$ cat src/rtl/vram_video_pkg.sv
// Shared timing defaults, widths and frame-size helpers for the VRAM scan-out path.
package vram_video_pkg;

    localparam int ADDR_W = 11;
    localparam int CNT_W  = 12;

    localparam int H_VISIBLE_DEF = 640;
    localparam int H_FRONT_DEF   = 16;
    localparam int H_SYNC_DEF    = 96;
    localparam int H_BACK_DEF    = 48;
    localparam int V_VISIBLE_DEF = 480;
    localparam int V_FRONT_DEF   = 10;
    localparam int V_SYNC_DEF    = 2;
    localparam int V_BACK_DEF    = 33;
    localparam bit HS_POL_DEF    = 1'b0;
    localparam bit VS_POL_DEF    = 1'b0;
    localparam int BPL_DEF       = 32;
    localparam int LINES_DEF     = 64;
    localparam int SCALE_DEF     = 2;
    localparam int H_START_DEF   = 64;
    localparam int V_START_DEF   = 176;

    // Per-pixel attributes that travel down the output pipeline alongside the bitmap data.
    typedef struct packed {
        logic de;
        logic hsync;
        logic vsync;
        logic frame_start;
        logic win;
        logic en;
        logic inv;
    } pix_tag_t;

    function automatic int h_total(input int visible, input int front,
                                   input int sync, input int back);
        return visible + front + sync + back;
    endfunction

    function automatic int v_total(input int visible, input int front,
                                   input int sync, input int back);
        return visible + front + sync + back;
    endfunction

endpackage

$ cat src/rtl/video_timing_gen.sv
// Raster counters plus combinational decode of syncs, active area, window and frame start.
// All outputs describe the position currently held in the counters.
module video_timing_gen
    import vram_video_pkg::*;
#(
    parameter int H_VISIBLE   = H_VISIBLE_DEF,
    parameter int H_FRONT     = H_FRONT_DEF,
    parameter int H_SYNC      = H_SYNC_DEF,
    parameter int H_BACK      = H_BACK_DEF,
    parameter int V_VISIBLE   = V_VISIBLE_DEF,
    parameter int V_FRONT     = V_FRONT_DEF,
    parameter int V_SYNC      = V_SYNC_DEF,
    parameter int V_BACK      = V_BACK_DEF,
    parameter bit HS_POL      = HS_POL_DEF,
    parameter bit VS_POL      = VS_POL_DEF,
    parameter int H_WIN_START = H_START_DEF,
    parameter int H_WIN_END   = H_START_DEF + BPL_DEF * 8 * SCALE_DEF,
    parameter int V_WIN_START = V_START_DEF,
    parameter int V_WIN_END   = V_START_DEF + LINES_DEF * SCALE_DEF
) (
    input  logic             clk,
    input  logic             rst,
    output logic [CNT_W-1:0] h_cnt_o,
    output logic [CNT_W-1:0] v_cnt_o,
    output logic             de_o,
    output logic             hsync_o,
    output logic             vsync_o,
    output logic             frame_start_o,
    output logic             win_row_o,
    output logic             in_win_o
);

    localparam int H_TOTAL = h_total(H_VISIBLE, H_FRONT, H_SYNC, H_BACK);
    localparam int V_TOTAL = v_total(V_VISIBLE, V_FRONT, V_SYNC, V_BACK);

    localparam logic [CNT_W-1:0] H_LAST    = CNT_W'(H_TOTAL - 1);
    localparam logic [CNT_W-1:0] V_LAST    = CNT_W'(V_TOTAL - 1);
    localparam logic [CNT_W-1:0] H_VIS_C   = CNT_W'(H_VISIBLE);
    localparam logic [CNT_W-1:0] V_VIS_C   = CNT_W'(V_VISIBLE);
    localparam logic [CNT_W-1:0] HS_BEGIN  = CNT_W'(H_VISIBLE + H_FRONT);
    localparam logic [CNT_W-1:0] HS_END    = CNT_W'(H_VISIBLE + H_FRONT + H_SYNC);
    localparam logic [CNT_W-1:0] VS_BEGIN  = CNT_W'(V_VISIBLE + V_FRONT);
    localparam logic [CNT_W-1:0] VS_END    = CNT_W'(V_VISIBLE + V_FRONT + V_SYNC);
    localparam logic [CNT_W-1:0] HW_BEGIN  = CNT_W'(H_WIN_START);
    localparam logic [CNT_W-1:0] HW_END    = CNT_W'(H_WIN_END);
    localparam logic [CNT_W-1:0] VW_BEGIN  = CNT_W'(V_WIN_START);
    localparam logic [CNT_W-1:0] VW_END    = CNT_W'(V_WIN_END);

    logic [CNT_W-1:0] h_q, h_d;
    logic [CNT_W-1:0] v_q, v_d;
    logic             hs_active;
    logic             vs_active;
    logic             win_col;

    always_comb begin
        h_d = h_q + CNT_W'(1);
        v_d = v_q;
        if (h_q == H_LAST) begin
            h_d = '0;
            v_d = (v_q == V_LAST) ? '0 : v_q + CNT_W'(1);
        end
    end

    always_ff @(posedge clk or posedge rst) begin
        if (rst) begin
            h_q <= '0;
            v_q <= '0;
        end else begin
            h_q <= h_d;
            v_q <= v_d;
        end
    end

    assign hs_active = (h_q >= HS_BEGIN) && (h_q < HS_END);
    assign vs_active = (v_q >= VS_BEGIN) && (v_q < VS_END);
    assign win_col   = (h_q >= HW_BEGIN) && (h_q < HW_END);

    assign h_cnt_o       = h_q;
    assign v_cnt_o       = v_q;
    assign de_o          = (h_q < H_VIS_C) && (v_q < V_VIS_C);
    assign hsync_o       = hs_active ? HS_POL : ~HS_POL;
    assign vsync_o       = vs_active ? VS_POL : ~VS_POL;
    assign frame_start_o = (h_q == '0) && (v_q == '0);
    assign win_row_o     = (v_q >= VW_BEGIN) && (v_q < VW_END);
    assign in_win_o      = win_row_o && win_col;

endmodule

$ cat src/rtl/vram_scanout.sv
// Reads the bitmap through the VRAM byte port and serialises it MSB-first into a
// 1-bit pixel stream; every output lags the raster counters by exactly three clocks.
module vram_scanout
    import vram_video_pkg::*;
#(
    parameter int H_VISIBLE = H_VISIBLE_DEF,
    parameter int H_FRONT   = H_FRONT_DEF,
    parameter int H_SYNC    = H_SYNC_DEF,
    parameter int H_BACK    = H_BACK_DEF,
    parameter int V_VISIBLE = V_VISIBLE_DEF,
    parameter int V_FRONT   = V_FRONT_DEF,
    parameter int V_SYNC    = V_SYNC_DEF,
    parameter int V_BACK    = V_BACK_DEF,
    parameter bit HS_POL    = HS_POL_DEF,
    parameter bit VS_POL    = VS_POL_DEF,
    parameter int BPL       = BPL_DEF,
    parameter int LINES     = LINES_DEF,
    parameter int SCALE     = SCALE_DEF,
    parameter int H_START   = H_START_DEF,
    parameter int V_START   = V_START_DEF
) (
    input  logic              clk,
    input  logic              rst,
    input  logic              enable,
    input  logic              invert,
    output logic [ADDR_W-1:0] addr_a,
    input  logic [7:0]        q_a,
    output logic              video,
    output logic              de,
    output logic              hsync,
    output logic              vsync,
    output logic              frame_start
);

    localparam int WIN_W   = BPL * 8 * SCALE;
    localparam int WIN_H   = LINES * SCALE;
    localparam int BYTE_W  = 8 * SCALE;
    localparam int H_TOTAL = h_total(H_VISIBLE, H_FRONT, H_SYNC, H_BACK);
    localparam int V_TOTAL = v_total(V_VISIBLE, V_FRONT, V_SYNC, V_BACK);

    localparam logic [CNT_W-1:0] H_START_C = CNT_W'(H_START);
    localparam logic [CNT_W-1:0] V_START_C = CNT_W'(V_START);
    localparam logic [CNT_W-1:0] WIN_W_C   = CNT_W'(WIN_W);
    localparam logic [CNT_W-1:0] BYTE_W_C  = CNT_W'(BYTE_W);
    localparam logic [CNT_W-1:0] SCALE_C   = CNT_W'(SCALE);
    localparam logic [CNT_W-1:0] BPL_C     = CNT_W'(BPL);

    localparam pix_tag_t TAG_RST = '{de: 1'b0, hsync: ~HS_POL, vsync: ~VS_POL,
                                     frame_start: 1'b0, win: 1'b0, en: 1'b0, inv: 1'b0};

    generate
        if (H_START < 4) begin : g_chk_hstart
            $error("vram_scanout: H_START must be at least 4");
        end
        if (SCALE < 1 || SCALE > 4) begin : g_chk_scale
            $error("vram_scanout: SCALE must be in 1..4");
        end
        if (H_START + WIN_W > H_VISIBLE || V_START + WIN_H > V_VISIBLE) begin : g_chk_fit
            $error("vram_scanout: bitmap window does not fit inside the visible area");
        end
        if (BPL * LINES > (1 << ADDR_W)) begin : g_chk_size
            $error("vram_scanout: bitmap larger than the byte address space");
        end
        if (H_TOTAL >= (1 << CNT_W) || V_TOTAL >= (1 << CNT_W)) begin : g_chk_cnt
            $error("vram_scanout: raster totals exceed counter width");
        end
    endgenerate

    logic [CNT_W-1:0] h_cnt;
    logic [CNT_W-1:0] v_cnt;
    logic             tg_de;
    logic             tg_hsync;
    logic             tg_vsync;
    logic             tg_frame_start;
    logic             win_row;
    logic             in_win;

    video_timing_gen #(
        .H_VISIBLE   (H_VISIBLE),
        .H_FRONT     (H_FRONT),
        .H_SYNC      (H_SYNC),
        .H_BACK      (H_BACK),
        .V_VISIBLE   (V_VISIBLE),
        .V_FRONT     (V_FRONT),
        .V_SYNC      (V_SYNC),
        .V_BACK      (V_BACK),
        .HS_POL      (HS_POL),
        .VS_POL      (VS_POL),
        .H_WIN_START (H_START),
        .H_WIN_END   (H_START + WIN_W),
        .V_WIN_START (V_START),
        .V_WIN_END   (V_START + WIN_H)
    ) u_timing (
        .clk           (clk),
        .rst           (rst),
        .h_cnt_o       (h_cnt),
        .v_cnt_o       (v_cnt),
        .de_o          (tg_de),
        .hsync_o       (tg_hsync),
        .vsync_o       (tg_vsync),
        .frame_start_o (tg_frame_start),
        .win_row_o     (win_row),
        .in_win_o      (in_win)
    );

    logic [CNT_W-1:0]  x_cur;
    logic [CNT_W-1:0]  x_nxt;
    logic [CNT_W-1:0]  y_off;
    logic              fetch;
    logic              ld0;
    logic              sh0;
    logic [ADDR_W-1:0] addr_q, addr_d;
    pix_tag_t          s1_d, s1_q, s2_q;
    logic              ld1_q, sh1_q;
    logic [7:0]        shift_q, shift_d;
    logic              video_d;
    logic              video_q, de_q, hsync_q, vsync_q, fs_q;

    // Offsets wrap to large values left of the window, so a single upper-bound test suffices.
    assign x_cur = h_cnt - H_START_C;
    assign x_nxt = h_cnt + CNT_W'(1) - H_START_C;
    assign y_off = v_cnt - V_START_C;

    // Address the byte one pixel ahead: RAM latency puts it on q_a as that pixel enters stage 1.
    assign fetch = win_row && (x_nxt < WIN_W_C) && ((x_nxt % BYTE_W_C) == '0);
    assign ld0   = in_win && ((x_cur % BYTE_W_C) == '0);
    assign sh0   = in_win && ((x_cur % SCALE_C) == '0);

    always_comb begin
        addr_d = addr_q;
        if (fetch) begin
            addr_d = ADDR_W'((y_off / SCALE_C) * BPL_C + x_nxt / BYTE_W_C);
        end
    end

    always_comb begin
        s1_d             = TAG_RST;
        s1_d.de          = tg_de;
        s1_d.hsync       = tg_hsync;
        s1_d.vsync       = tg_vsync;
        s1_d.frame_start = tg_frame_start;
        s1_d.win         = in_win;
        s1_d.en          = enable;
        s1_d.inv         = invert;
    end

    // A new byte wins over the per-bit shift on its first pixel.
    always_comb begin
        shift_d = shift_q;
        if (ld1_q) begin
            shift_d = q_a;
        end else if (sh1_q) begin
            shift_d = {shift_q[6:0], 1'b0};
        end
    end

    assign video_d = s2_q.de & s2_q.win & s2_q.en & (shift_q[7] ^ s2_q.inv);

    always_ff @(posedge clk or posedge rst) begin
        if (rst) begin
            addr_q  <= '0;
            s1_q    <= TAG_RST;
            ld1_q   <= 1'b0;
            sh1_q   <= 1'b0;
            s2_q    <= TAG_RST;
            shift_q <= '0;
            video_q <= 1'b0;
            de_q    <= 1'b0;
            hsync_q <= ~HS_POL;
            vsync_q <= ~VS_POL;
            fs_q    <= 1'b0;
        end else begin
            addr_q  <= addr_d;
            s1_q    <= s1_d;
            ld1_q   <= ld0;
            sh1_q   <= sh0;
            s2_q    <= s1_q;
            shift_q <= shift_d;
            video_q <= video_d;
            de_q    <= s2_q.de;
            hsync_q <= s2_q.hsync;
            vsync_q <= s2_q.vsync;
            fs_q    <= s2_q.frame_start;
        end
    end

    assign addr_a      = addr_q;
    assign video       = video_q;
    assign de          = de_q;
    assign hsync       = hsync_q;
    assign vsync       = vsync_q;
    assign frame_start = fs_q;

endmodule

$ cat config.mk
export PLATFORM = asap7
export DESIGN_NAME = vram_scanout
export DESIGN_NICKNAME = d
export VERILOG_FILES = /design/src/rtl/vram_video_pkg.sv /design/src/rtl/video_timing_gen.sv /design/src/rtl/vram_scanout.sv
export SDC_FILE = /design/constraint.sdc
export NUM_CORES = 1
export LEC_CHECK = 0
export ABC_AREA = 1
export BUFFER_PORTS_ARGS = -buffer_cell BUFx2_ASAP7_75t_R
export CAP_MARGIN = 10
export CORE_UTILIZATION = 55
export CORNER = WC
export CTS_CLUSTER_DIAMETER = 25
export CTS_CLUSTER_SIZE = 20
export DETAILED_ROUTE_END_ITERATION = 6
export PLACE_DENSITY = 0.76
export RECOVER_POWER = 100
export SYNTH_ARGS = -nofsm -noshare
export SYNTH_HDL_FRONTEND = slang
export SYNTH_SLANG_ARGS = --single-unit
$ cat constraint.sdc
# times in ps, capacitances in fF
create_clock -name clk -period 745 [get_ports clk]
set_input_delay 74.5 -clock clk [delete_from_list [all_inputs] [get_ports clk]]
set_output_delay 74.5 -clock clk [all_outputs]
set_load 2 [all_outputs]
# Word level (Yosys, flattened, before mapping)
# Index checks and enable logic that the tools add are counted.
# classes
shifts	0
n_bitwise	4
eq_ne	2
muxes	6
n_div	0
n_reduce_logical	17
multipliers	0
n_addsub	6
magnitude_cmp	11
# ops
operator	count
$logic_not A12 Y1	5
$lt A12 B10 Y1 const B	4
$lt A12 B9 Y1 const B	3
$add A12 B1 Y12 const B	2
$eq A12 B10 Y1 const B	2
$mux W12	2
$mux W8	2
$ge A12 B10 Y1 const B	1
$ge A12 B7 Y1 const B	1
$ge A12 B8 Y1 const B	1
$ge A12 B9 Y1 const B	1
$sub A12 B7 Y12 const B	1
$add A11 B8 Y11	1
$logic_and A1 B1 Y1	11
$sub A7 B6 Y7 const B	1
$sub A4 B1 Y4 const B	1
$and A1 B1 Y1	3
$mux W1	2
$reduce_bool A2 Y1	1
$xor A1 B1 Y1	1
# word_totals
romBits	0
regBits	64
latch_bits	0
wordCells	71
mem_count	0
input_bits	12
ramBits	0
output_inout_bits	16

# Depth between registers and ports, before layout
# Gate-level depths: netlist of run 1.
# depth
ltp_word	5
mapped_depth	16
mapped_depth_nobuf	15

# By module
# From an unflattened synthesis of run 1, not the netlist that was laid out.
# unflattened
hier_cells	381
area_unflattened_um2	55.040
# modules_own_cells
mod	area_per_inst_um2	cells_each	instances	seq_area_each_um2
vram_scanout	28.329	187	1	15.163
video_timing_gen	26.711	194	1	9.098

# Least setup slack after synthesis of run 1
# Ideal clock, no wire load.
# synth_path
path_type	flip-flop to flip-flop
start	register u_timing.h_q[0], in the netlist u_timing.h_cnt_o[0]
end	register addr_q[8], in the netlist addr_a[8]
setup_ps	34.7
n_path_buf	0
period_less_slack_ps	636.0
path_slack_ps	109.0
path_stages_with_launch	14
arrival_ps	601.3
t_required_ps	710.3
cell_sequence	DFFASRHQNx1 NOR2x2 NAND3x1 NOR2x2 XOR2x2 AOI21x1 NOR2x1 NOR2x1 FAx1 INVx1 FAx1 XNOR2x2 AND3x1 AO21x1
# synth_between
elab_chain_len	5
elab_cells_between_ends	7
classes_between	add/sub: 3; order compare: 1; reduce/logical: 3
# synth_rtl
element	line	text
from (decl)	video_timing_gen.sv:49	logic [CNT_W-1:0] h_q, h_d;
from (signal assigned)	video_timing_gen.sv:66	h_q <= '0;
from (signal assigned)	video_timing_gen.sv:69	h_q <= h_d;
$add A12 B1 Y12 (*)	vram_scanout.sv:121	assign x_nxt = h_cnt + CNT_W'(1) - H_START_C;
$sub A12 B7 Y12 (*)	vram_scanout.sv:121	
$lt A12 B10 Y1	vram_scanout.sv:125	assign fetch = win_row && (x_nxt < WIN_W_C) && ((x_nxt % BYTE_W_C) == '0);
$logic_and A1 B1 Y1 (2 in a row)	vram_scanout.sv:125	
to (signal assigned)	vram_scanout.sv:173	addr_q <= addr_d;
to (decl)	vram_scanout.sv:112	logic [ADDR_W-1:0] addr_q, addr_d;
# Mark *: on every way between the ends. The rest lies on a longest branch, timed or not.
# A chain may end at the register's enable or synchronous reset.

# Worst setup path in the final report of run 1
# Ends and elaborated chain as after synthesis.

==> results by group, run 1 <==
Final layout
  • Area Growth Syn to Fin: 16.6%
  • Proportion of layout cells with a drive suffix above 1: 0.241
  • Most frequent cells in the layout: INVx1 (69), DFFASRHQNx1 (64), TIEHIx1 (64)
  • Ant. Diodes: 0
  • Most common cell after layout, fill and taps aside: INVx1
  • Final core occ: 0.661
  • Nets: 445

STA
  • Fin crit period: ~700 ps
  • Slew HR: -0.724
  • Minimum hold slack: approximately 9.4 ps
  • Worst Tran Pin Value: around 550 ps
  • RSZ-0062 raised after global routing: no
  • Period utilization: 0.937
  • Setup TNS: 0 ps
  • Final-report setup violation count: 0
  • Final Hold Fails: 0
  • Clock skew: ~9.5 ps
  • Max-slew violations: 43
  • Fmax: 1430 MHz

Worst setup path
  • Crit path capture type: register
  • Cell family with most CP delay: simple AND/OR/NAND/NOR gates
  • Worst path buffer plus inverter count: 2
  • Max FO, Critical Path: 6
  • Crit-path most repeated cell: NOR2x1
  • Ordered cell list for the critical path: NOR2x1 > NAND3x1 > OAI21x1 > OAI21x1 > INVx4 > NOR3x1 > NOR2x1 > NOR2x1 > FAx1 > INVx1 > FAx1 > XNOR2x2 > AND3x1 > AO21x1
  • Startpoint class of the critical path: register
  • Largest stage delay on the critical path: around 130 ps
  • Critical Path AT: 763 ps
  • CP max stage cell: DFFASRHQNx1
  • CP required: approximately 810 ps
  • Crit path kind: register to register

Logic synthesis
  • Most used DFF post-synth: DFFASRHQNx1
  • Post-synthesis xor/xnor area fraction: 0.0591
  • Synth area leaders: DFFASRHQNx1 (50%), INVx1 (5.9%), NOR2x1 (5.2%), XOR2x2 (4.6%), NAND2x1 (3.9%)
  • Seq cells post-synth: 64
  • Synth top area share: 0.497
  • Synth unique cells: 39
  • Post-Syn Area: between 40 and 50 sq um
  • Cell taking the most area after synthesis: DFFASRHQNx1
  • Largest family of logic cells by synthesized area: simple AND/OR/NAND/NOR gates
  • Seq/Total Area, Yosys: 0.497
  • Cell count after synthesis: about 330
  • Post-synthesis compound-gate area fraction: 0.111
  • Avg Inst Size Synth: 0.150 sq um
  • Adder-Cell Fraction of Synth Area: 0.00836
  • Ys async rst share: 1.00
  • Synth warn: 1
  • Post-synthesis simple-gate area fraction: 0.247

Floorplan
  • Die width: 11.4 microns
  • Die Span Y: roughly 11 microns
  • Core Box Area: about 86 sq um
  • Die area: 131 sq um
  • Top Ports: 28
  • Initial core utilization: 0.566
  • Row Count: 34

Run status
  • Failing checks: slew limit
  • Status: finished with violations

Detailed routing
  • Vias per std cell: 6.02
  • M3 WL: around 350 microns
  • DR WL M4: slightly below 60 microns
  • Avg WL per Cell: around 1.4 microns
  • Routed vias: slightly above 3000
  • Final ANT Viol Nets: 0
  • M2 Wirelength: 293 microns
  • Initial DRC Count: 86
  • DRT Wirelength: ~730 microns
  • DRC: 0
  • DRT Pass-1 Iters: 4

Clock network
  • CTS Buf Count: 9
  • Post-CTS sizing: 0
  • Root Driver: BUFx2
  • Postcts setup bufs: 0
  • CTS tree: done
  • Max clock buf depth: 2
  • Clock slew at reported path FFs: ~48 ps
  • H-tree depth: 3
  • # clock sinks: 64
  • Clock Latency Late Sink: 93 ps
  • CTS Hold Bufs: 4

Place
  • Gp weighted congestion: ~0.56
  • Hpwl dp: ~570 microns
  • Port bufs: 27

GRT
  • Vias in the first global route: roughly 2800
  • First-pass GRT wire length: around 1300 microns
  • Grt ovf: 0
  • Largest net degree at the start of global routing: between 40 and 50
  • GRT Util Overall: 0.0730

Pwr
  • PwrDens: a little under 2000 nW/um^2
  • Pwr Total: 110 uW
  • LEAKAGE: just over 0.6 uW
  • Peak supply drop: between 0.7 and 0.8 mV

Min path
  • Min-delay worst type: input port to register

Flow run
  • Max Cap Violations: 0
[cell type report]
cell class / count / area, sq um
tie: 64 / 2.80
inverter: 72 / 3.28
clock inverter: 1 / 0.0729
clock buffer: 14 / 1.59
timing repair buffer: 35 / 2.55
sequential: 64 / 24.3
multi-input combinational: 185 / 20.4
tap: 68 / 1.98
fill: 450 / 29.3
[per-layer routing]
layer,share of wire,GRT usage,vias to the layer above
M7,0,0,-
M6,0,0,0
M5,0.034,0.0283,0
M4,0.081,0.0204,28
M3,0.48,0.136,143
M2,0.40,0.178,1686
M1,-,-,1173
[power by group]
part / leakage [uW] / internal [uW] / total, uW / switching, uW
sequential: 0.133 / 48.8 / 49.0 / 0.0727
clock: 0.0279 / 29.2 / 55.3 / 26.1
combinational: 0.445 / 1.12 / 5.18 / 3.61
[kinds of logic after synthesis]
logic type / Yosys count
fa+ha+maj: 2
xor+xnor: 18
other cells: 1
buf+inv: 75
simple gates: 117
compound gates: 48
flops: 64
[cells in the mapped netlist (2+ instances only)]
cell	count
INVx1	66
AO221x1	8
AO21x1	10
OR5x1	2
NAND2x1	22
FAx1	2
OR3x1	3
NOR2x2	7
AND2x4	3
AND4x1	2
AND3x1	17
AND2x2	14
AO21x2	3
DFFASRHQNx1	64
XNOR2x2	4
NOR2x1	29
OA21x2	7
NOR3x1	3
AND5x1	6
OR4x1	2
INVx4	2
XOR2x2	14
NAND3x1	3
AOI21x1	8
OAI21x1	9
NAND2x2	2
[final timing paths]
path,depth (start not counted),slack [ps],from,endpoint
max,14,47,u_timing.h_cnt_o[0],addr_a[8]
min,2,9,q_a[5],shift_q[5]
max reg2reg,14,47,u_timing.h_cnt_o[0],addr_a[8]
min reg2reg,1,59,s1_q[2],s2_q[2]
max in group asynchronous,3,352,rst,u_timing.h_cnt_o[8]
min in group asynchronous,2,125,rst,addr_a[3]
[state kept, by name, indices dropped and copies added, names as in the netlist, 7 cells and up]
signal / flops
u_timing.v_cnt_o: 12
addr_a: 11
u_timing.h_cnt_o: 12
shift_q: 8
s1_q: 7
s2_q: 7
[through the flow]
step           setup WS [ps]  cells  cell area, sq um
3_3_place_gp            81.1    481              55.3
5_1_grt                 20.6    503              57.0
3_5_place_dp            71.2    481              55.3
4_1_cts                 63.6    500              57.3
2_1_floorplan            109    388              51.6
6_report                46.9    503              57.0
[worst reg2reg max path: stages (launching register included)]
cell,delay [ps]
DFFASRHQNx1,125
NOR2x1,51
NAND3x1,43
OAI21x1,30
OAI21x1,59
INVx4,24
NOR3x1,40
NOR2x1,42
NOR2x1,30
FAx1,44
INVx1,34
FAx1,41
XNOR2x2,47
AND3x1,36
AO21x1,25
Note: power is estimated with default switching activity, not from simulation.
==> inputs of run 2 (changes only) <==
--- a/config.mk
+++ b/config.mk
@@ -8,12 +8,12 @@
 export ABC_AREA = 1
 export BUFFER_PORTS_ARGS = -buffer_cell BUFx2_ASAP7_75t_R
 export CAP_MARGIN = 10
-export CORE_UTILIZATION = 55
+export CORE_UTILIZATION = 60
 export CORNER = WC
 export CTS_CLUSTER_DIAMETER = 25
 export CTS_CLUSTER_SIZE = 20
 export DETAILED_ROUTE_END_ITERATION = 6
-export PLACE_DENSITY = 0.76
+export PLACE_DENSITY = 0.81
 export RECOVER_POWER = 100
 export SYNTH_ARGS = -nofsm -noshare
 export SYNTH_HDL_FRONTEND = slang
==> run 2 against run 1 <==
The flow still finishes with violations (slew limit). Critical path depth fell by 1. Sequential cell count stayed put. Total power shrank 1.0%.
==> results by group, run 2 (synthesis gave the netlist of run 1 again) <==
Clock network
  • Clock Latency Late Sink: about 94 ps
  • CTS tree: done
  • Post-CTS sizing: 0
  • H-tree depth: 3
  • # clock sinks: 64
  • CTS Hold Bufs: 4
  • CTS Buf Count: 9
  • Clock slew at reported path FFs: between 40 and 50 ps
  • Postcts setup bufs: 0
  • Max clock buf depth: 2
  • Root Driver: BUFx2

Worst setup path
  • Max FO, Critical Path: 6
  • Largest stage delay on the critical path: approximately 120 ps
  • Startpoint class of the critical path: register
  • CP required: between 800 and 900 ps
  • Crit path kind: register to register
  • CP max stage cell: DFFASRHQNx1
  • Critical Path AT: between 700 and 800 ps
  • Crit path capture type: register
  • Ordered cell list for the critical path: NOR2x1 > AND2x2 > NAND2x2 > NOR2x1 > XOR2x2 > INVx1 > XOR2x2 > FAx1 > INVx1 > FAx1 > XNOR2x2 > AND3x1 > AO21x1

STA
  • Slew HR: -0.825
  • Setup TNS: 0 ps
  • Period utilization: 0.936
  • Worst Tran Pin Value: between 500 and 600 ps
  • Max-slew violations: 44
  • Fmax: about 1400 MHz
  • RSZ-0062 raised after global routing: no
  • Fin crit period: approximately 700 ps
  • Final-report setup violation count: 0
  • Minimum hold slack: approximately 16 ps
  • Final Hold Fails: 0
  • Clock skew: 8.86 ps

Run status
  • Status: finished with violations
  • Failing checks: slew limit

Detailed routing
  • M3 WL: approximately 390 microns
  • DRT Pass-1 Iters: 3
  • DRC: 0
  • Avg WL per Cell: approximately 1.5 microns
  • DR WL M4: roughly 80 microns
  • Final ANT Viol Nets: 0
  • Initial DRC Count: 133
  • Vias per std cell: roughly 6.1
  • M2 Wirelength: 283 microns
  • DRT Wirelength: 772 microns
  • Routed vias: around 3100

Place
  • Port bufs: 27
  • Hpwl dp: just under 600 microns
  • Dpl cells: roughly 480
  • Area of placed instances: 55.3 sq um
  • Gp weighted congestion: between 0.5 and 0.6

GRT
  • GRT Util Overall: 0.0836
  • Grt ovf: 0
  • Vias in the first global route: ~3000
  • First-pass GRT wire length: 1290 microns
  • Largest net degree at the start of global routing: 44

Pwr
  • LEAKAGE: just over 0.6 uW
  • Pwr Total: around 110 uW
  • PwrDens: 1900 nW/um^2
  • Peak supply drop: approximately 0.75 mV

Flow run
  • Max Cap Violations: 0

Final layout
  • Proportion of layout cells with a drive suffix above 1: 0.246
  • Area Growth Syn to Fin: 17.0%
  • Ant. Diodes: 0
  • Most frequent cells in the layout: INVx1 (70), DFFASRHQNx1 (64), TIEHIx1 (64)
  • Most common cell after layout, fill and taps aside: INVx1
  • Design Area, Final: roughly 57 sq um
  • Finished Layout Cells: between 500 and 600
  • FILL cells: between 400 and 500
  • Nets: ~450

Floorplan
  • Die area: 122 sq um
  • Row Count: 33
  • Die Span Y: 11.0 microns
  • Top Ports: 28
  • Die width: between 10 and 15 microns
  • Initial core utilization: 0.612
  • Core Box Area: roughly 80 sq um

Min path
  • Min-delay worst type: input port to register
run 2: per-layer routing:
layer	vias up	share of wire	global-route usage
M7	-	0	0
M6	0	0	0
M5	0	0.027	0.0249
M4	22	0.10	0.0329
M3	181	0.50	0.165
M2	1721	0.37	0.189
M1	1179	-	-
run 2: report_power, final:
group	internal [uW]	switching [uW]	total (uW)
clock	27.6	26.2	53.8
combinational	1.33	3.75	5.53
sequential	48.8	0.0773	49.1
total	77.7	30.0	108
run 2: critical path, delay by kind of cell (launching register included):
| kind | cells | cell delay, ps |
|---|---|---|
| simple gates | 5 | 206 |
| xor+xnor | 3 | 170 |
| compound gates | 1 | 24 |
| buf+inv | 2 | 67 |
| fa+ha+maj | 2 | 85 |
| flops | 1 | 116 |
run 2: layout make-up:
| class | count | area [sq um] | area share |
|---|---|---|---|
| tie cells | 64 | 2.80 | 0.0490 |
| inverters | 72 | 3.25 | 0.0569 |
| clock inverters | 1 | 0.0729 | 0.00127 |
| well taps | 66 | 1.92 | 0.0337 |
| repair buffers | 39 | 2.84 | 0.0497 |
| multi-input cells | 185 | 20.5 | 0.359 |
| flip-flops and latches | 64 | 24.3 | 0.424 |
| clock buffers | 14 | 1.52 | 0.0265 |
run 2: worst paths after layout:
kind,from,to,slack (ps),depth (start not counted)
worst min-delay path,q_a[1],shift_q[1],16,2
worst min register to register,s2_q[3],frame_start,62,1
worst max-delay path,u_timing.h_cnt_o[0],addr_a[8],48,13
max in group asynchronous,rst,u_timing.h_cnt_o[10],343,3
min in group asynchronous,rst,addr_a[9],133,2
worst max register to register,u_timing.h_cnt_o[0],addr_a[8],48,13
run 2: through the flow:
step           worst slack, ps  utilization
5_1_grt                   18.1        0.716
4_1_cts                   61.3        0.716
3_5_place_dp              69.0        0.692
6_report                  47.8        0.716
2_1_floorplan              109            -
3_3_place_gp              83.3        0.692
==> inputs of run 3 (changes only) <==
--- a/config.mk
+++ b/config.mk
@@ -7,7 +7,7 @@
 export LEC_CHECK = 0
 export ABC_AREA = 1
 export BUFFER_PORTS_ARGS = -buffer_cell BUFx2_ASAP7_75t_R
-export CAP_MARGIN = 10
+export CAP_MARGIN = 30
 export CORE_UTILIZATION = 60
 export CORNER = WC
 export CTS_CLUSTER_DIAMETER = 25
==> constraint.sdc (replaced) <==
# times in ps, capacitances in fF
create_clock -name clk -period 690 [get_ports clk]
set_input_delay 69 -clock clk [delete_from_list [all_inputs] [get_ports clk]]
set_output_delay 69 -clock clk [all_outputs]
set_load 2 [all_outputs]
==> run 3 against run 2 <==
Setup slack lost 19 ps. First-iteration DRC count down 32%. The run still ends with slew limit unresolved. Maximum frequency grew 5.4%. Count of clock-buffer cells in the layout rose by 1. Via count rose by 1.2%.
==> results by group, run 3 (synthesis gave the netlist of run 1 again) <==
Final layout
  • FILL cells: roughly 390
  • Ant. Diodes: 0
  • Final core occ: 0.725
  • Proportion of layout cells with a drive suffix above 1: 0.266
  • Nets: approximately 460
  • Multi-input gate area: 20.6 sq um
  • Storage element area: about 24 sq um
  • Area Growth Syn to Fin: 18.5%
  • Most common cell after layout, fill and taps aside: INVx1
  • Most frequent cells in the layout: INVx1 (69), DFFASRHQNx1 (64), TIEHIx1 (64)

Worst setup path
  • Ordered cell list for the critical path: NOR2x2 > NAND3x1 > NOR2x2 > XOR2x2 > AOI21x1 > NOR2x1 > NOR2x1 > FAx1 > INVx1 > FAx1 > XNOR2x2 > AND3x1 > AO21x1
  • Crit path capture type: register
  • Startpoint class of the critical path: register
  • Max FO, Critical Path: 4
  • Critical Path AT: ~730 ps
  • Worst path buffer plus inverter count: 1
  • CP max stage cell: DFFASRHQNx1
  • Crit path kind: register to register
  • Largest stage delay on the critical path: between 100 and 150 ps
  • Cell family with most CP delay: simple AND/OR/NAND/NOR gates
  • Worst R2R Setup Slack: 29 ps
  • CP required: approximately 760 ps

Clock network
  • CTS tree: done
  • Clock Latency Late Sink: 93 ps
  • Root Driver: BUFx2
  • Max clock buf depth: 2
  • Clock slew at reported path FFs: around 47 ps
  • H-tree depth: 3
  • # clock sinks: 64
  • CTS Buf Count: 9
  • Post-CTS sizing: 0

GRT
  • Largest net degree at the start of global routing: 44
  • Vias in the first global route: between 2000 and 3000
  • Grt ovf: 0
  • GRT Util Overall: 0.0825
  • First-pass GRT wire length: approximately 1300 microns

STA
  • RSZ-0062 raised after global routing: no
  • Minimum hold slack: ~24 ps
  • Final Hold Fails: 0
  • Max-slew violations: between 40 and 50
  • Final-report setup violation count: 0
  • Slew HR: -0.797
  • Worst Tran Pin Value: 575 ps
  • Setup TNS: 0 ps
  • Fin crit period: roughly 660 ps
  • Period utilization: 0.959
  • Clock skew: slightly below 10 ps
  • Fmax: ~1500 MHz

Flow run
  • Max Cap Violations: 0

Place
  • Gp weighted congestion: a little under 0.6
  • Hpwl dp: 604 microns
  • Port bufs: 27

Detailed routing
  • Initial DRC Count: 91
  • Routed vias: 3139
  • Vias per std cell: roughly 6.1
  • DRC: 0
  • Final ANT Viol Nets: 0
  • DRT Pass-1 Iters: 4
  • Avg WL per Cell: 1.51 microns
  • DRT Wirelength: between 700 and 800 microns

Floorplan
  • Die width: approximately 11 microns
  • Die Span Y: between 10 and 15 microns
  • Die area: around 120 sq um
  • Core Box Area: around 80 sq um
  • Top Ports: 28
  • Row Count: 33
  • Initial core utilization: 0.612

Run status
  • Status: finished with violations
  • Failing checks: slew limit

Pwr
  • P_int: 84.1 uW
  • Pwr Total: approximately 120 uW
  • Sw Share: 0.280
  • Sequential share of power: 0.449
  • Peak supply drop: 0.739 mV
  • Clock share of power: 0.499
  • LEAKAGE: between 0.6 and 0.7 uW
  • PwrDens: ~2000 nW/um^2
  • Combinational Power Share: 0.051
  • Switching pwr: around 33 uW

Min path
  • Min-delay worst type: input port to register
-- run 3: cell count changes in the layout (fill, tap and decap cells not counted) --
cell | before | now
NOR2x1 | 33 | 31
BUFx8 | 1 | 2
INVx3 | 1 | 2
BUFx10 | 3 | 2
NOR2x2 | 3 | 5
BUFx2 | 49 | 57
INVx1 | 70 | 69
-- run 3: layer usage --
layer  wire length [microns]  global-route usage  vias to the layer above
M1                         -                   -                     1194
M2                       291               0.188                     1729
M3                       390               0.169                      188
M4                        74              0.0237                       26
M5                        18              0.0239                        2
M6                         0                   0                        0
M7                         0                   0                        -
-- run 3: area by class of cell --
class	count	area share
Tie cell	64	0.0484
Clock inverter	1	0.00126
Sequential cell	64	0.419
Tap cell	66	0.0332
Clock buffer	15	0.0270
Timing Repair Buffer	46	0.0579
Multi-Input combinational cell	185	0.356
Inverter	72	0.0567
-- run 3: worst reg2reg max path, stage by stage (launching register included) --
cell	delay (ps)
DFFASRHQNx1	122
NOR2x2	36
NAND3x1	49
NOR2x2	39
XOR2x2	71
AOI21x1	28
NOR2x1	40
NOR2x1	29
FAx1	45
INVx1	34
FAx1	40
XNOR2x2	46
AND3x1	36
AO21x1	24
-- run 3: power by group through the flow --
stage | Clock [uW] | Sequential, uW | Combinational [uW]
floorplan | 0 | 54.8 | 3.77
global route | 62.5 | 52.9 | 6.54
global placement | 0 | 54.7 | 5.09
detailed placement | 0 | 54.7 | 5.10
finish | 58.8 | 52.9 | 6.05
CTS | 59.2 | 52.9 | 5.41
-- run 3: worst paths after layout --
path / startpoint / end / cells past startpoint
hold / removal: invert / s1_q[0] / 3
setup / recovery: u_timing.h_cnt_o[3] / addr_a[8] / 13
setup reg to reg: u_timing.h_cnt_o[3] / addr_a[8] / 13
min in group asynchronous: rst / addr_a[7] / 2
hold reg to reg: s1_q[2] / s2_q[2] / 1
max in group asynchronous: rst / u_timing.h_cnt_o[4] / 3
-- run 3: repair_timing --
action                    4_1_cts  5_1_grt
hold buffers                    4        8
setup buffers                   0        0
hold endpoints to repair        2        8
-- run 3: metrics by stage --
step	instances	worst slack (ps)	cell area, sq um
4_1_cts	505	25.5	57.6
3_3_place_gp	485	36.6	55.7
2_1_floorplan	388	54.0	51.6
3_5_place_dp	485	31.9	55.7
6_report	513	28.6	57.9
5_1_grt	513	3.61	57.9
